## src/rtl/hazard_control_unit_pkg.sv

```systemverilog
// Shared definitions for the hazard controller: FSM state encodings,
// output patterns {ctrl_zero, ifid_stall, pc_stall, flush} and a sizing helper.
package hazard_control_unit_pkg;

  localparam logic [1:0] HZ_IDLE   = 2'd0;
  localparam logic [1:0] HZ_LSTALL = 2'd1;
  localparam logic [1:0] HZ_FLUSH  = 2'd2;

  localparam logic [3:0] HZ_OUT_STALL = 4'b1110;
  localparam logic [3:0] HZ_OUT_FLUSH = 4'b1101;
  localparam logic [3:0] HZ_OUT_NONE  = 4'b0000;

  function automatic int hz_max(input int a, input int b);
    return (a > b) ? a : b;
  endfunction

endpackage

```

## src/rtl/hazard_countdown.sv

```systemverilog
// Loadable down-counter that holds the remaining stall/flush cycles.
// Decrement stops at zero; zero flag is combinational.
module hazard_countdown #(
  parameter int W = 2
) (
  input  logic         clk,
  input  logic         rst_n,
  input  logic         load,
  input  logic [W-1:0] value,
  input  logic         dec,
  output logic         zero
);

  logic [W-1:0] cnt;

  always_ff @(posedge clk or negedge rst_n) begin
    if (!rst_n) begin
      cnt <= '0;
    end else if (load) begin
      cnt <= value;
    end else if (dec && (cnt != '0)) begin
      cnt <= cnt - 1'b1;
    end
  end

  assign zero = (cnt == '0);

endmodule

```

## src/rtl/hazard_control_unit.sv

```systemverilog
// Load-use / redirect hazard controller with multi-cycle stall and flush hold.
// Optional perf counters enabled by defining HAZARD_PERF_CNT_EN.
//
// state      | meaning
// HZ_IDLE    | no hazard in progress; detect load-use and redirects
// HZ_LSTALL  | holding a load-use stall beyond its first cycle
// HZ_FLUSH   | holding a redirect flush beyond its first cycle
module hazard_control_unit
  import hazard_control_unit_pkg::*;
#(
  parameter int REG_ADDR_W        = 5,
  parameter int LOAD_STALL_CYCLES = 1,
  parameter int FLUSH_CYCLES      = 1
`ifdef HAZARD_PERF_CNT_EN
  , parameter int PERF_CNT_W      = 32
`endif
) (
  input  logic                  clk,
  input  logic                  reset,
  input  logic                  mem_read_idex_i,
  input  logic [REG_ADDR_W-1:0] rt_idex_i,
  input  logic [REG_ADDR_W-1:0] rs_ifid_i,
  input  logic [REG_ADDR_W-1:0] rt_ifid_i,
  input  logic                  rs_used_i,
  input  logic                  rt_used_i,
  input  logic                  branch_i,
  input  logic                  jmp_i,
  input  logic                  topc_i,
  output logic                  pc_stall_o,
  output logic                  ifid_stall_o,
  output logic                  ctrl_zero_o,
  output logic                  flush_o
`ifdef HAZARD_PERF_CNT_EN
  , output logic [PERF_CNT_W-1:0] stall_cnt_o
  , output logic [PERF_CNT_W-1:0] flush_cnt_o
`endif
);

  localparam int CNT_W = $clog2(hz_max(LOAD_STALL_CYCLES, FLUSH_CYCLES)) + 1;
  // Counter holds the cycles still to go after the current one, hence the -2.
  localparam logic [CNT_W-1:0] LS_RELOAD =
    CNT_W'((LOAD_STALL_CYCLES > 1) ? LOAD_STALL_CYCLES - 2 : 0);
  localparam logic [CNT_W-1:0] FL_RELOAD =
    CNT_W'((FLUSH_CYCLES > 1) ? FLUSH_CYCLES - 2 : 0);

  logic [1:0]       state, state_nxt;
  logic [3:0]       hz_out;
  logic             ld_hz, redir;
  logic             cnt_load, cnt_dec, cnt_zero;
  logic [CNT_W-1:0] cnt_val;

  assign ld_hz = mem_read_idex_i && (rt_idex_i != '0) &&
                 ((rs_used_i && (rt_idex_i == rs_ifid_i)) ||
                  (rt_used_i && (rt_idex_i == rt_ifid_i)));
  assign redir = branch_i || jmp_i || topc_i;

  // A redirect wins in every state; it restarts the flush window.
  always_comb begin
    state_nxt = state;
    hz_out    = HZ_OUT_NONE;
    cnt_load  = 1'b0;
    cnt_val   = '0;
    cnt_dec   = 1'b0;
    if (redir) begin
      hz_out = HZ_OUT_FLUSH;
      if (FLUSH_CYCLES > 1) begin
        state_nxt = HZ_FLUSH;
        cnt_load  = 1'b1;
        cnt_val   = FL_RELOAD;
      end else begin
        state_nxt = HZ_IDLE;
      end
    end else begin
      case (state)
        HZ_LSTALL, HZ_FLUSH: begin
          hz_out = (state == HZ_LSTALL) ? HZ_OUT_STALL : HZ_OUT_FLUSH;
          if (cnt_zero) state_nxt = HZ_IDLE;
          else          cnt_dec   = 1'b1;
        end
        default: begin
          if (ld_hz) begin
            hz_out = HZ_OUT_STALL;
            if (LOAD_STALL_CYCLES > 1) begin
              state_nxt = HZ_LSTALL;
              cnt_load  = 1'b1;
              cnt_val   = LS_RELOAD;
            end
          end
        end
      endcase
    end
  end

  always_ff @(posedge clk or negedge reset) begin
    if (!reset) state <= HZ_IDLE;
    else        state <= state_nxt;
  end

  hazard_countdown #(.W(CNT_W)) u_countdown (
    .clk   (clk),
    .rst_n (reset),
    .load  (cnt_load),
    .value (cnt_val),
    .dec   (cnt_dec),
    .zero  (cnt_zero)
  );

  // Outputs are squashed while reset is held, not just after the next edge.
  assign {ctrl_zero_o, ifid_stall_o, pc_stall_o, flush_o} = reset ? hz_out : HZ_OUT_NONE;

`ifdef HAZARD_PERF_CNT_EN
  always_ff @(posedge clk or negedge reset) begin
    if (!reset) begin
      stall_cnt_o <= '0;
      flush_cnt_o <= '0;
    end else begin
      if (pc_stall_o && (stall_cnt_o != '1)) stall_cnt_o <= stall_cnt_o + 1'b1;
      if (flush_o && (flush_cnt_o != '1))    flush_cnt_o <= flush_cnt_o + 1'b1;
    end
  end
`endif

endmodule
```

## config.mk

```make
export PLATFORM = ihp-sg13g2
export DESIGN_NAME = hazard_control_unit
export DESIGN_NICKNAME = d
export VERILOG_FILES = /design/src/rtl/hazard_control_unit_pkg.sv /design/src/rtl/hazard_countdown.sv /design/src/rtl/hazard_control_unit.sv
export SDC_FILE = /design/constraint.sdc
export NUM_CORES = 1
export LEC_CHECK = 0
export ABC_CLOCK_PERIOD_IN_PS = 900
export BUFFER_PORTS_ARGS = -buffer_cell sg13g2_buf_1
export CAP_MARGIN = 25
export CORE_AREA = 25 25 88 91
export DETAILED_ROUTE_END_ITERATION = 12
export DIE_AREA = 0 0 113 116
export PLACE_DENSITY_LB_ADDON = 0.2
export SLEW_MARGIN = 20
export SYNTH_ARGS = -nofsm -noshare
export SYNTH_HDL_FRONTEND = slang
export SYNTH_HIERARCHICAL = 1
export SYNTH_SLANG_ARGS = --single-unit
```

## constraint.sdc

```tcl
create_clock -name clk -period 0.9 [get_ports clk]
set_clock_uncertainty 0.2 [all_clocks]
set_input_delay 0.09 -clock clk [delete_from_list [all_inputs] [get_ports clk]]
set_output_delay 0.09 -clock clk [all_outputs]
set_load 0.01 [all_outputs]
```

==> results of run 1 <==
[worst max-delay path, delay by kind of cell]
family                 cells  cell delay [ns]
buffers and inverters      3             0.25
AO/OA/AOI/OAI              1             0.12
XOR/XNOR                   1             0.11
AND/OR/NAND/NOR            2             0.22
[what timing repair did]
item	CTS	global route
pin swaps	9	6
endpoints found under the setup margin	3	3
setup buffers	1	0
resized for setup	10	6
[kinds of logic after synthesis]
logic type / count (synthesis) / share of synthesized area
AO/OA/AOI/OAI: 2 / 0.0665
AND/OR/NAND/NOR: 10 / 0.388
buffers and inverters: 3 / 0.0606
XOR/XNOR: 10 / 0.485
[layout by cell type (no fill, tap or decap)]
cell,count
a22oi_1,1
and2_1,2
buf_1,22
buf_16,2
buf_2,4
buf_8,2
inv_1,2
nand2_1,1
nand2b_1,1
nand3_1,1
nor3_1,1
nor3_2,1
nor4_2,3
o21ai_1,1
xnor2_1,2
xor2_1,8
[final timing paths]
path | start | to | slack (ns) | depth (start not counted)
setup / recovery | rt_idex_i[4] | pc_stall_o | -0.18 | 7
hold / removal | reset | flush_o | 0.20 | 4
[layout make-up]
| type | count | area [µm²] |
|---|---|---|
| Multi-Input combinational cell | 22 | 299 |
| Timing Repair Buffer | 30 | 334 |
| Fill cell | 312 | 3370 |
| Inverter | 2 | 10.9 |
[power by group through the flow]
| stage | sequential (mW) | combinational [mW] | clock (mW) |
|---|---|---|---|
| 3_5_place_dp | 0 | 0.0777 | 0 |
| 5_1_grt | 0 | 0.112 | 0 |
| 3_3_place_gp | 0 | 0.0783 | 0 |
| 4_1_cts | 0 | 0.0886 | 0 |
| 2_1_floorplan | 0 | 0.0382 | 0 |
[routing by layer]
layer	wire length, µm	global-route usage	vias up
Metal1	-	-	144
Metal2	689	0.0327	82
Metal3	806	0.0288	0
Metal4	0	0	0
Metal5	0	0	-
[per-stage QoR]
| stage | hold slack [ns] | setup slack [ns] |
|---|---|---|
| detailed placement | 0.207 | -0.232 |
| CTS | 0.207 | -0.204 |
| finish | 0.200 | -0.184 |
| global placement | 0.209 | -0.214 |
| floorplan | 0.0573 | -0.0943 |
| global route | 0.229 | -0.274 |
==> results.rst, run 1 <==
.. list-table::
   :header-rows: 1

   * - Metric
     - Value
   * - Period utilisation layout
     - 1.20
   * - Relative slew slack
     - 0.947
   * - Number of sequential cells in the layout
     - 0
   * - Hpwl dp
     - 1400 µm
   * - Count of clock buffers in the final design
     - 0
   * - Leakage power
     - 211 nW
   * - Switching power summed over all nets
     - 38.3 µW
   * - Placer congestion estimate
     - approximately 0.52
   * - Die Span X
     - ~110 µm
   * - Post-layout nets
     - 79
   * - Vertical die dimension
     - approximately 120 µm
   * - Critical path start-end classification
     - input pin to output port
   * - Cell Count, Final, Fillers Out
     - 54
   * - Logic power comb
     - 103 µW
   * - Biggest area contributors in the synthesized netlist
     - xor2_1 (39%), nor4_2 (15%), xnor2_1 (9.7%)
   * - Cell area after synthesis
     - 299 µm²
   * - GRT overflow
     - 0
   * - Global-route wire length before repair
     - 2160 µm
   * - Kind of capture point of the worst setup path
     - output port
   * - Core outline area
     - 4010 µm²
   * - Number of top-level pins
     - 27
   * - Average wire per cell in the routed design
     - 27.7 µm
   * - Maximum number of pins on one net before global-route repair
     - 4
   * - Setup-failing EPs final
     - 3
   * - Part of the power in combinational logic
     - 0.998
   * - Final min period
     - 1.08 ns
   * - Internal
     - approximately 65 µW
   * - Violated checks
     - setup timing
   * - Initial core utilization
     - 0.0747
   * - 1st-pass router iterations
     - 2
   * - Detailed-route wire length
     - roughly 1500 µm
   * - Data arrival time of the critical path
     - 0.79 ns
   * - Post-route worst setup slack
     - -0.184 ns
   * - Post-synthesis sequential area ratio
     - 0
   * - Initial antenna violation count
     - 0
   * - DRT iter0 DRCs
     - 9
   * - Synth unique cells
     - 13
   * - Vias
     - 226
   * - Cts-stage hold buffer count
     - 0
   * - Area growth from synthesis to layout
     - 115%
   * - Antenna diode count
     - 0
   * - Seq. cell area
     - 0 µm²
   * - Vias in the first global route
     - approximately 290
   * - Detail-routed via count per cell
     - 4.19
   * - Power density cells
     - 160 nW/µm²
   * - Post-Place Cell Area
     - 503 µm²
   * - Post-synthesis net count
     - 48
   * - Largest driver fanout on the critical path
     - 3
   * - Max-capacitance violation count
     - 0
   * - RSZ-0062 raised after global routing
     - true
   * - Max Fclk
     - approximately 920 MHz
   * - Well-Tap Cells
     - 0
   * - Number of input and output port buffers inserted
     - 26
   * - P_seq
     - 0 µW
   * - DP Cell Count
     - 53
   * - Final-report hold violation count
     - 0
   * - Endpoint required time on the critical path
     - 0.61 ns
   * - Mean Syn Cell Area
     - around 12 µm²
   * - Startpoint type of the worst setup path
     - input pin
   * - Type of the most critical hold path
     - input pin to output port
   * - Status
     - finished, violations left
   * - GRT Util Overall
     - 0.0153
   * - Slew Viols, Final
     - 0
   * - Worst-Margin Slew
     - 0.133 ns
   * - Share of the synthesized area in the top cell type
     - 0.388
   * - Number of warnings issued by yosys
     - 3
   * - Sum of negative setup slack
     - -0.545 ns
   * - Std-Cell Rows
     - 17
   * - Non-Filler Cell Area, Final
     - ~640 µm²
   * - CP max stage cell
     - nor4_2
   * - Flop pwr share
     - 0
   * - Cell with the most instances after synthesis
     - xor2_1
   * - Post-route ant nets
     - 0
   * - Mapped Cells
     - 25
   * - Layout cell share with drive strength beyond 1
     - 0.222
   * - Total power consumption of the routed design
     - 103 µW
   * - Pins over their fanout limit
     - 0
   * - Maximum vdd ir drop
     - 348 µV
   * - CP Cell Sequence
     - buf_16, xor2_1, nor4_2, a22oi_1, buf_1, nor3_2, buf_2
   * - Library cell occupying the most area in the post-synthesis netlist
     - xor2_1
   * - Utilization of the core after routing
     - 0.161
   * - Switching share of power
     - 0.371
   * - Die area
     - around 13000 µm²
   * - Largest power group
     - combinational logic
   * - Critical Path Max Stage Delay
     - 0.16 ns
   * - Residual DRC
     - 0
No activity file was read; power rests on OpenSTA's default activity.
==> run 2, diff against run 1 <==
==> constraint.sdc (replaced) <==
create_clock -name clk -period 0.9 [get_ports clk]
set_clock_uncertainty 0.2 [all_clocks]
set_input_delay 0.18 -clock clk [delete_from_list [all_inputs] [get_ports clk]]
set_output_delay 0.18 -clock clk [all_outputs]
set_load 0.01 [all_outputs]
==> results.rst, run 2 (synthesis gave the netlist of run 1 again) <==
.. list-table::
   :header-rows: 1

   * - Metric
     - Value
   * - Relative slew slack
     - 0.939 (-0.00806)
   * - Non-Filler Cell Area, Final
     - 619 µm² (-3.9%)
   * - Leakage power
     - 213 nW (+0.70%)
   * - Antenna diode count
     - 0 (unchanged)
   * - Internal
     - 59.4 µW (-8.2%)
   * - Std-Cell Rows
     - 17 (unchanged)
   * - P_seq
     - 0 µW
   * - Min-Delay Path Depth
     - 4 (unchanged)
   * - Cell Count, Final, Fillers Out
     - 55 (+1.9%)
   * - Number of input and output port buffers inserted
     - 26 (unchanged)
   * - Initial core utilization
     - 0.0747 (unchanged)
   * - Seq. cell area
     - 0 µm² (unchanged)
   * - Status
     - finished, violations left
   * - Final min period
     - 1.25 ns (+0.164 ns)
   * - Vertical die dimension
     - 116 µm (unchanged)
   * - Post-route worst setup slack
     - -0.348 ns (-0.164 ns)
   * - Violated checks
     - setup timing
   * - Power density cells
     - 160 nW/µm² (-0.34%)
   * - Setup-failing EPs final
     - 4 (+1)
   * - Vias in the first global route
     - 303 (+3.4%)
   * - Final-report hold violation count
     - 0 (unchanged)
   * - Global-route wire length before repair
     - 2350 µm (+8.7%)
   * - Well-Tap Cells
     - 0 (unchanged)
   * - Setup WS pre-CTS
     - -0.400 ns (-0.167 ns)
   * - Switching share of power
     - 0.396 (+0.0253)
   * - Endpoint required time on the critical path
     - 0.52 ns (-0.09 ns)
   * - Flop pwr share
     - 0 (unchanged)
   * - Max-capacitance violation count
     - 0 (unchanged)
   * - Placer congestion estimate
     - 0.516 (about the same)
   * - Die area
     - 13100 µm² (unchanged)
   * - Worst-Margin Slew
     - 0.153 ns (+0.0202 ns)
   * - Critical path start-end classification
     - input pin to output port
   * - Kind of capture point of the worst setup path
     - output port
   * - Type of the most critical hold path
     - input pin to output port
   * - Part of the power in combinational logic
     - 0.998 (about the same)
   * - Die Span X
     - 113 µm (unchanged)
   * - Period utilisation layout
     - 1.39 (+0.182)
   * - Post-route ant nets
     - 0 (unchanged)
   * - Post-layout nets
     - 80 (+1.3%)
   * - Slew Viols, Final
     - 0 (unchanged)
   * - 1st-pass router iterations
     - 2 (unchanged)
   * - GRT Util Overall
     - 0.0164 (+0.00110)
   * - Vias
     - 236 (+4.4%)
   * - Metal3 wire length
     - 814 µm (+0.99%)
   * - Post-Place Cell Area
     - 510 µm² (+1.4%)
   * - Detail Route Metal4 WL
     - 0 µm (unchanged)
   * - DRT iter0 DRCs
     - 9 (unchanged)
   * - Number of top-level pins
     - 27 (unchanged)
   * - Area growth from synthesis to layout
     - 107%
   * - Count of clock buffers in the final design
     - 0 (unchanged)
   * - Residual DRC
     - 0 (unchanged)
   * - Leading cell types in the layout, fill and taps excluded
     - buf_1 (22), xor2_1 (8), buf_2 (6)
   * - Startpoint type of the worst setup path
     - input pin
   * - Number of sequential cells in the layout
     - 0 (unchanged)
   * - Largest driver fanout on the critical path
     - 3 (unchanged)
   * - GRT overflow
     - 0 (unchanged)
   * - Detailed-route wire length
     - 1530 µm (+2.2%)
   * - Average wire per cell in the routed design
     - 27.8 µm (+0.35%)
   * - Most frequent standard cell in the layout excluding fill and tap cells
     - buf_1
   * - Layout cell share with drive strength beyond 1
     - 0.273 (+0.0505)
   * - Largest power group
     - combinational logic
   * - Initial antenna violation count
     - 0 (unchanged)
   * - Data arrival time of the critical path
     - 0.87 ns (+0.08 ns)
   * - Pins over their fanout limit
     - 0 (unchanged)
   * - RSZ-0062 raised after global routing
     - true
   * - Detail-routed via count per cell
     - 4.29 (+2.5%)
   * - Cts-stage hold buffer count
     - 0 (unchanged)
   * - Metal2 routed wirelength after detailed routing
     - 713 µm (+3.5%)
   * - Max Fclk
     - 801 MHz (-13%)
   * - DP Cell Count
     - 54 (+1.9%)
   * - Core outline area
     - 4010 µm² (unchanged)
   * - Maximum vdd ir drop
     - 428 µV (+23%)
   * - Switching power summed over all nets
     - 39.1 µW (+2.2%)
   * - Maximum number of pins on one net before global-route repair
     - 4 (unchanged)
   * - Logic power comb
     - 98.5 µW (-4%)
[run 2: cell count changes in the layout (fill, tap and decap cells not counted)]
cell	before	now
nor3_2	1	2
nor3_1	1	0
inv_2	0	1
nor4_2	3	2
inv_1	2	1
buf_16	2	1
nand2_1	1	0
nand2_2	0	1
nor4_1	0	1
buf_2	4	6
[run 2: through the flow]
step,setup TNS [ns],hold slack [ns],util,power (mW)
3_5_place_dp,-1.26,0.395,0.127,0.0790
3_3_place_gp,-1.24,0.398,0.127,0.0791
5_1_grt,-1.44,0.429,0.154,0.111
2_1_floorplan,-0.578,0.237,-,0.0382
4_1_cts,-1.13,0.397,0.144,0.0921
6_report,-1.05,0.395,0.154,0.0987
[run 2: worst paths after layout]
kind | end | slack [ns] | startpoint
setup / recovery | pc_stall_o | -0.35 | rt_idex_i[4]
hold / removal | pc_stall_o | 0.40 | mem_read_idex_i
[run 2: power by group through the flow]
stage	Clock [mW]	Combinational (mW)	Sequential [mW]
after floorplan	0	0.0382	0
after global placement	0	0.0791	0
after detailed placement	0	0.0790	0
after CTS	0	0.0921	0
after global routing	0	0.111	0
[run 2: per-layer routing]
layer / part of all wire / track usage
Metal3: 0.53 / 0.0302
Metal4: 0 / 0
Metal2: 0.47 / 0.0359
Metal5: 0 / 0
[run 2: worst max-delay path, stage by stage]
cell     delay, ns
buf_16        0.06
xor2_1        0.11
nor4_2        0.15
a22oi_1       0.11
buf_1         0.09
nor3_2        0.06
buf_2         0.10
[run 2: layout make-up]
type                       count  area, µm²
inverter                       2       12.7
timing repair buffer          31        307
multi-input combinational     22        299
fill                         310       3390
[run 2: repair_timing]
action,4_1_cts,5_1_grt
setup buffers,1,0
resized for setup,13,4
pin swaps,10,5
setup endpoints to repair,4,4
cloned,0,0
==> run 3, diff against run 2 <==
- ABC_CLOCK_PERIOD_IN_PS: 900 -> unset
- MAX_ROUTING_LAYER: unset -> Metal4
- SLEW_MARGIN: 20 -> 10
==> results.rst, run 3 (synthesis gave the netlist of run 1 again) <==
.. list-table::
   :header-rows: 1

   * - Metric
     - Value
   * - GRT Util Overall
     - 0.0227 (+0.00624)
   * - Count of clock buffers in the final design
     - 0 (unchanged)
   * - Number of inserted filler cells in the final layout
     - 310 (unchanged)
   * - Slew Viols, Final
     - 0 (unchanged)
   * - Area growth from synthesis to layout
     - 107% (unchanged)
   * - Power density cells
     - 160 nW/µm² (about the same)
   * - Average wire per cell in the routed design
     - 27.8 µm (about the same)
   * - CP max stage cell
     - nor4_2
   * - Kind of capture point of the worst setup path
     - output port
   * - Non-Filler Cell Area, Final
     - 619 µm² (unchanged)
   * - Setup WS pre-CTS
     - -0.400 ns (unchanged)
   * - Internal
     - 59.4 µW (about the same)
   * - Detail-routed via count per cell
     - 4.29 (unchanged)
   * - Leakage power
     - 213 nW (unchanged)
   * - Setup-failing EPs final
     - 4 (unchanged)
   * - Vertical die dimension
     - 116 µm (unchanged)
   * - Largest power group
     - combinational logic
   * - Detailed-route wire length
     - 1530 µm (about the same)
   * - Most frequent standard cell in the layout excluding fill and tap cells
     - buf_1
   * - Largest driver fanout on the critical path
     - 3 (unchanged)
   * - Worst-Margin Slew
     - 0.153 ns (unchanged)
   * - Data arrival time of the critical path
     - 0.87 ns (about the same)
   * - Layout cell share with drive strength beyond 1
     - 0.273 (unchanged)
   * - Switching share of power
     - 0.396 (about the same)
   * - 1st-pass router iterations
     - 2 (unchanged)
   * - Flop pwr share
     - 0 (unchanged)
   * - Buffers plus inverters on the worst setup path
     - 3 (unchanged)
   * - Vias in the first global route
     - 310 (+2.3%)
   * - Post-route worst setup slack
     - -0.349 ns (-0.000100 ns)
   * - Status
     - finished, violations left
   * - Maximum vdd ir drop
     - 427 µV (about the same)
   * - Maximum number of pins on one net before global-route repair
     - 4 (unchanged)
   * - Well-Tap Cells
     - 0 (unchanged)
   * - RSZ-0062 raised after global routing
     - true
   * - Cell family contributing the most delay on the critical path
     - buffers and inverters
   * - CP Cell Sequence
     - buf_16, xor2_1, nor4_2, a22oi_1, buf_1, nor3_2, buf_2
   * - Post-layout nets
     - 80 (unchanged)
   * - Cell Count, Final, Fillers Out
     - 55 (unchanged)
   * - Global-route wire length before repair
     - 2350 µm (unchanged)
   * - Max-capacitance violation count
     - 0 (unchanged)
   * - Antenna diode count
     - 0 (unchanged)
   * - Die Span X
     - 113 µm (unchanged)
   * - DRT iter0 DRCs
     - 9 (unchanged)
   * - Residual DRC
     - 0 (unchanged)
   * - Final-report hold violation count
     - 0 (unchanged)
   * - Leading cell types in the layout, fill and taps excluded
     - buf_1 (22), xor2_1 (8), buf_2 (6)
   * - Startpoint type of the worst setup path
     - input pin
   * - Number of input and output port buffers inserted
     - 26 (unchanged)
   * - Part of the power in combinational logic
     - 0.998 (about the same)
   * - Violated checks
     - setup timing
   * - Period utilisation layout
     - 1.39 (about the same)
   * - Critical path start-end classification
     - input pin to output port
   * - Post-route ant nets
     - 0 (unchanged)
   * - Critical Path Max Stage Delay
     - 0.15 ns (about the same)
   * - Max Fclk
     - 801 MHz (about the same)
   * - Number of sequential cells in the layout
     - 0 (unchanged)
   * - Logic power comb
     - 98.5 µW (about the same)
   * - Pins over their fanout limit
     - 0 (unchanged)
   * - Die area
     - 13100 µm² (unchanged)
   * - Type of the most critical hold path
     - input pin to output port
   * - Sum of negative setup slack
     - -1.05 ns (-0.000290 ns)
   * - Initial antenna violation count
     - 0 (unchanged)
   * - Placer congestion estimate
     - 0.639 (+24%)
   * - Final min period
     - 1.25 ns (+0.000100 ns)
   * - Post-Place Cell Area
     - 510 µm² (unchanged)
   * - Core outline area
     - 4010 µm² (unchanged)
   * - Std-Cell Rows
     - 17 (unchanged)
   * - Number of top-level pins
     - 27 (unchanged)
   * - Initial core utilization
     - 0.0747 (unchanged)
   * - P_seq
     - 0 µW
   * - Vias
     - 236 (unchanged)
   * - Switching power summed over all nets
     - 39.1 µW (-0.10%)
   * - GRT overflow
     - 0 (unchanged)
   * - Seq. cell area
     - 0 µm² (unchanged)
   * - DP Cell Count
     - 54 (unchanged)
   * - Relative slew slack
     - 0.939 (unchanged)
   * - Endpoint required time on the critical path
     - 0.52 ns (about the same)
-- run 3: cell counts in the layout (fill, tap and decap cells not counted) --
No cell type changed its count.
-- run 3: metrics by stage --
step | power [mW] | util | hold slack [ns]
floorplan | 0.0382 | - | 0.237
global placement | 0.0791 | 0.127 | 0.398
detailed placement | 0.0790 | 0.127 | 0.395
CTS | 0.0921 | 0.144 | 0.397
global route | 0.111 | 0.154 | 0.429
finish | 0.0987 | 0.154 | 0.395
-- run 3: area by class of cell --
class / instances / area (µm²) / share of cell area
timing repair buffer: 31 / 307 / 0.496
multi-input combinational: 22 / 299 / 0.484
inverter: 2 / 12.7 / 0.0205
-- run 3: final timing paths --
path / cells after the start / endpoint / startpoint
worst max-delay path: 7 / pc_stall_o / rt_idex_i[4]
worst min-delay path: 4 / pc_stall_o / mem_read_idex_i
-- run 3: per-layer routing --
layer | vias up | wire length (µm) | global-route usage
Metal1 | 144 | - | -
Metal4 | 0 | 0 | 0
Metal3 | 0 | 814 | 0.0302
Metal2 | 92 | 713 | 0.0359
Metal5 | - | 0 | -
-- run 3: power by group through the flow --
stage | Combinational [mW] | Sequential [mW] | Clock, mW
after global routing | 0.111 | 0 | 0
after CTS | 0.0921 | 0 | 0
after detailed placement | 0.0790 | 0 | 0
after global placement | 0.0791 | 0 | 0
after floorplan | 0.0382 | 0 | 0
-- run 3: repair_timing --
action	in CTS	in global routing
hold endpoints to repair	0	0
pin swaps	10	5
gates resized for setup	13	4
endpoints found under the setup margin	4	4
setup buffers	1	0
hold buffers	0	0
-- run 3: tightest hold or removal path, cell delays in order --
cell	delay [ns]
buf_1	0.05
nand3_1	0.06
nor3_2	0.04
buf_2	0.08
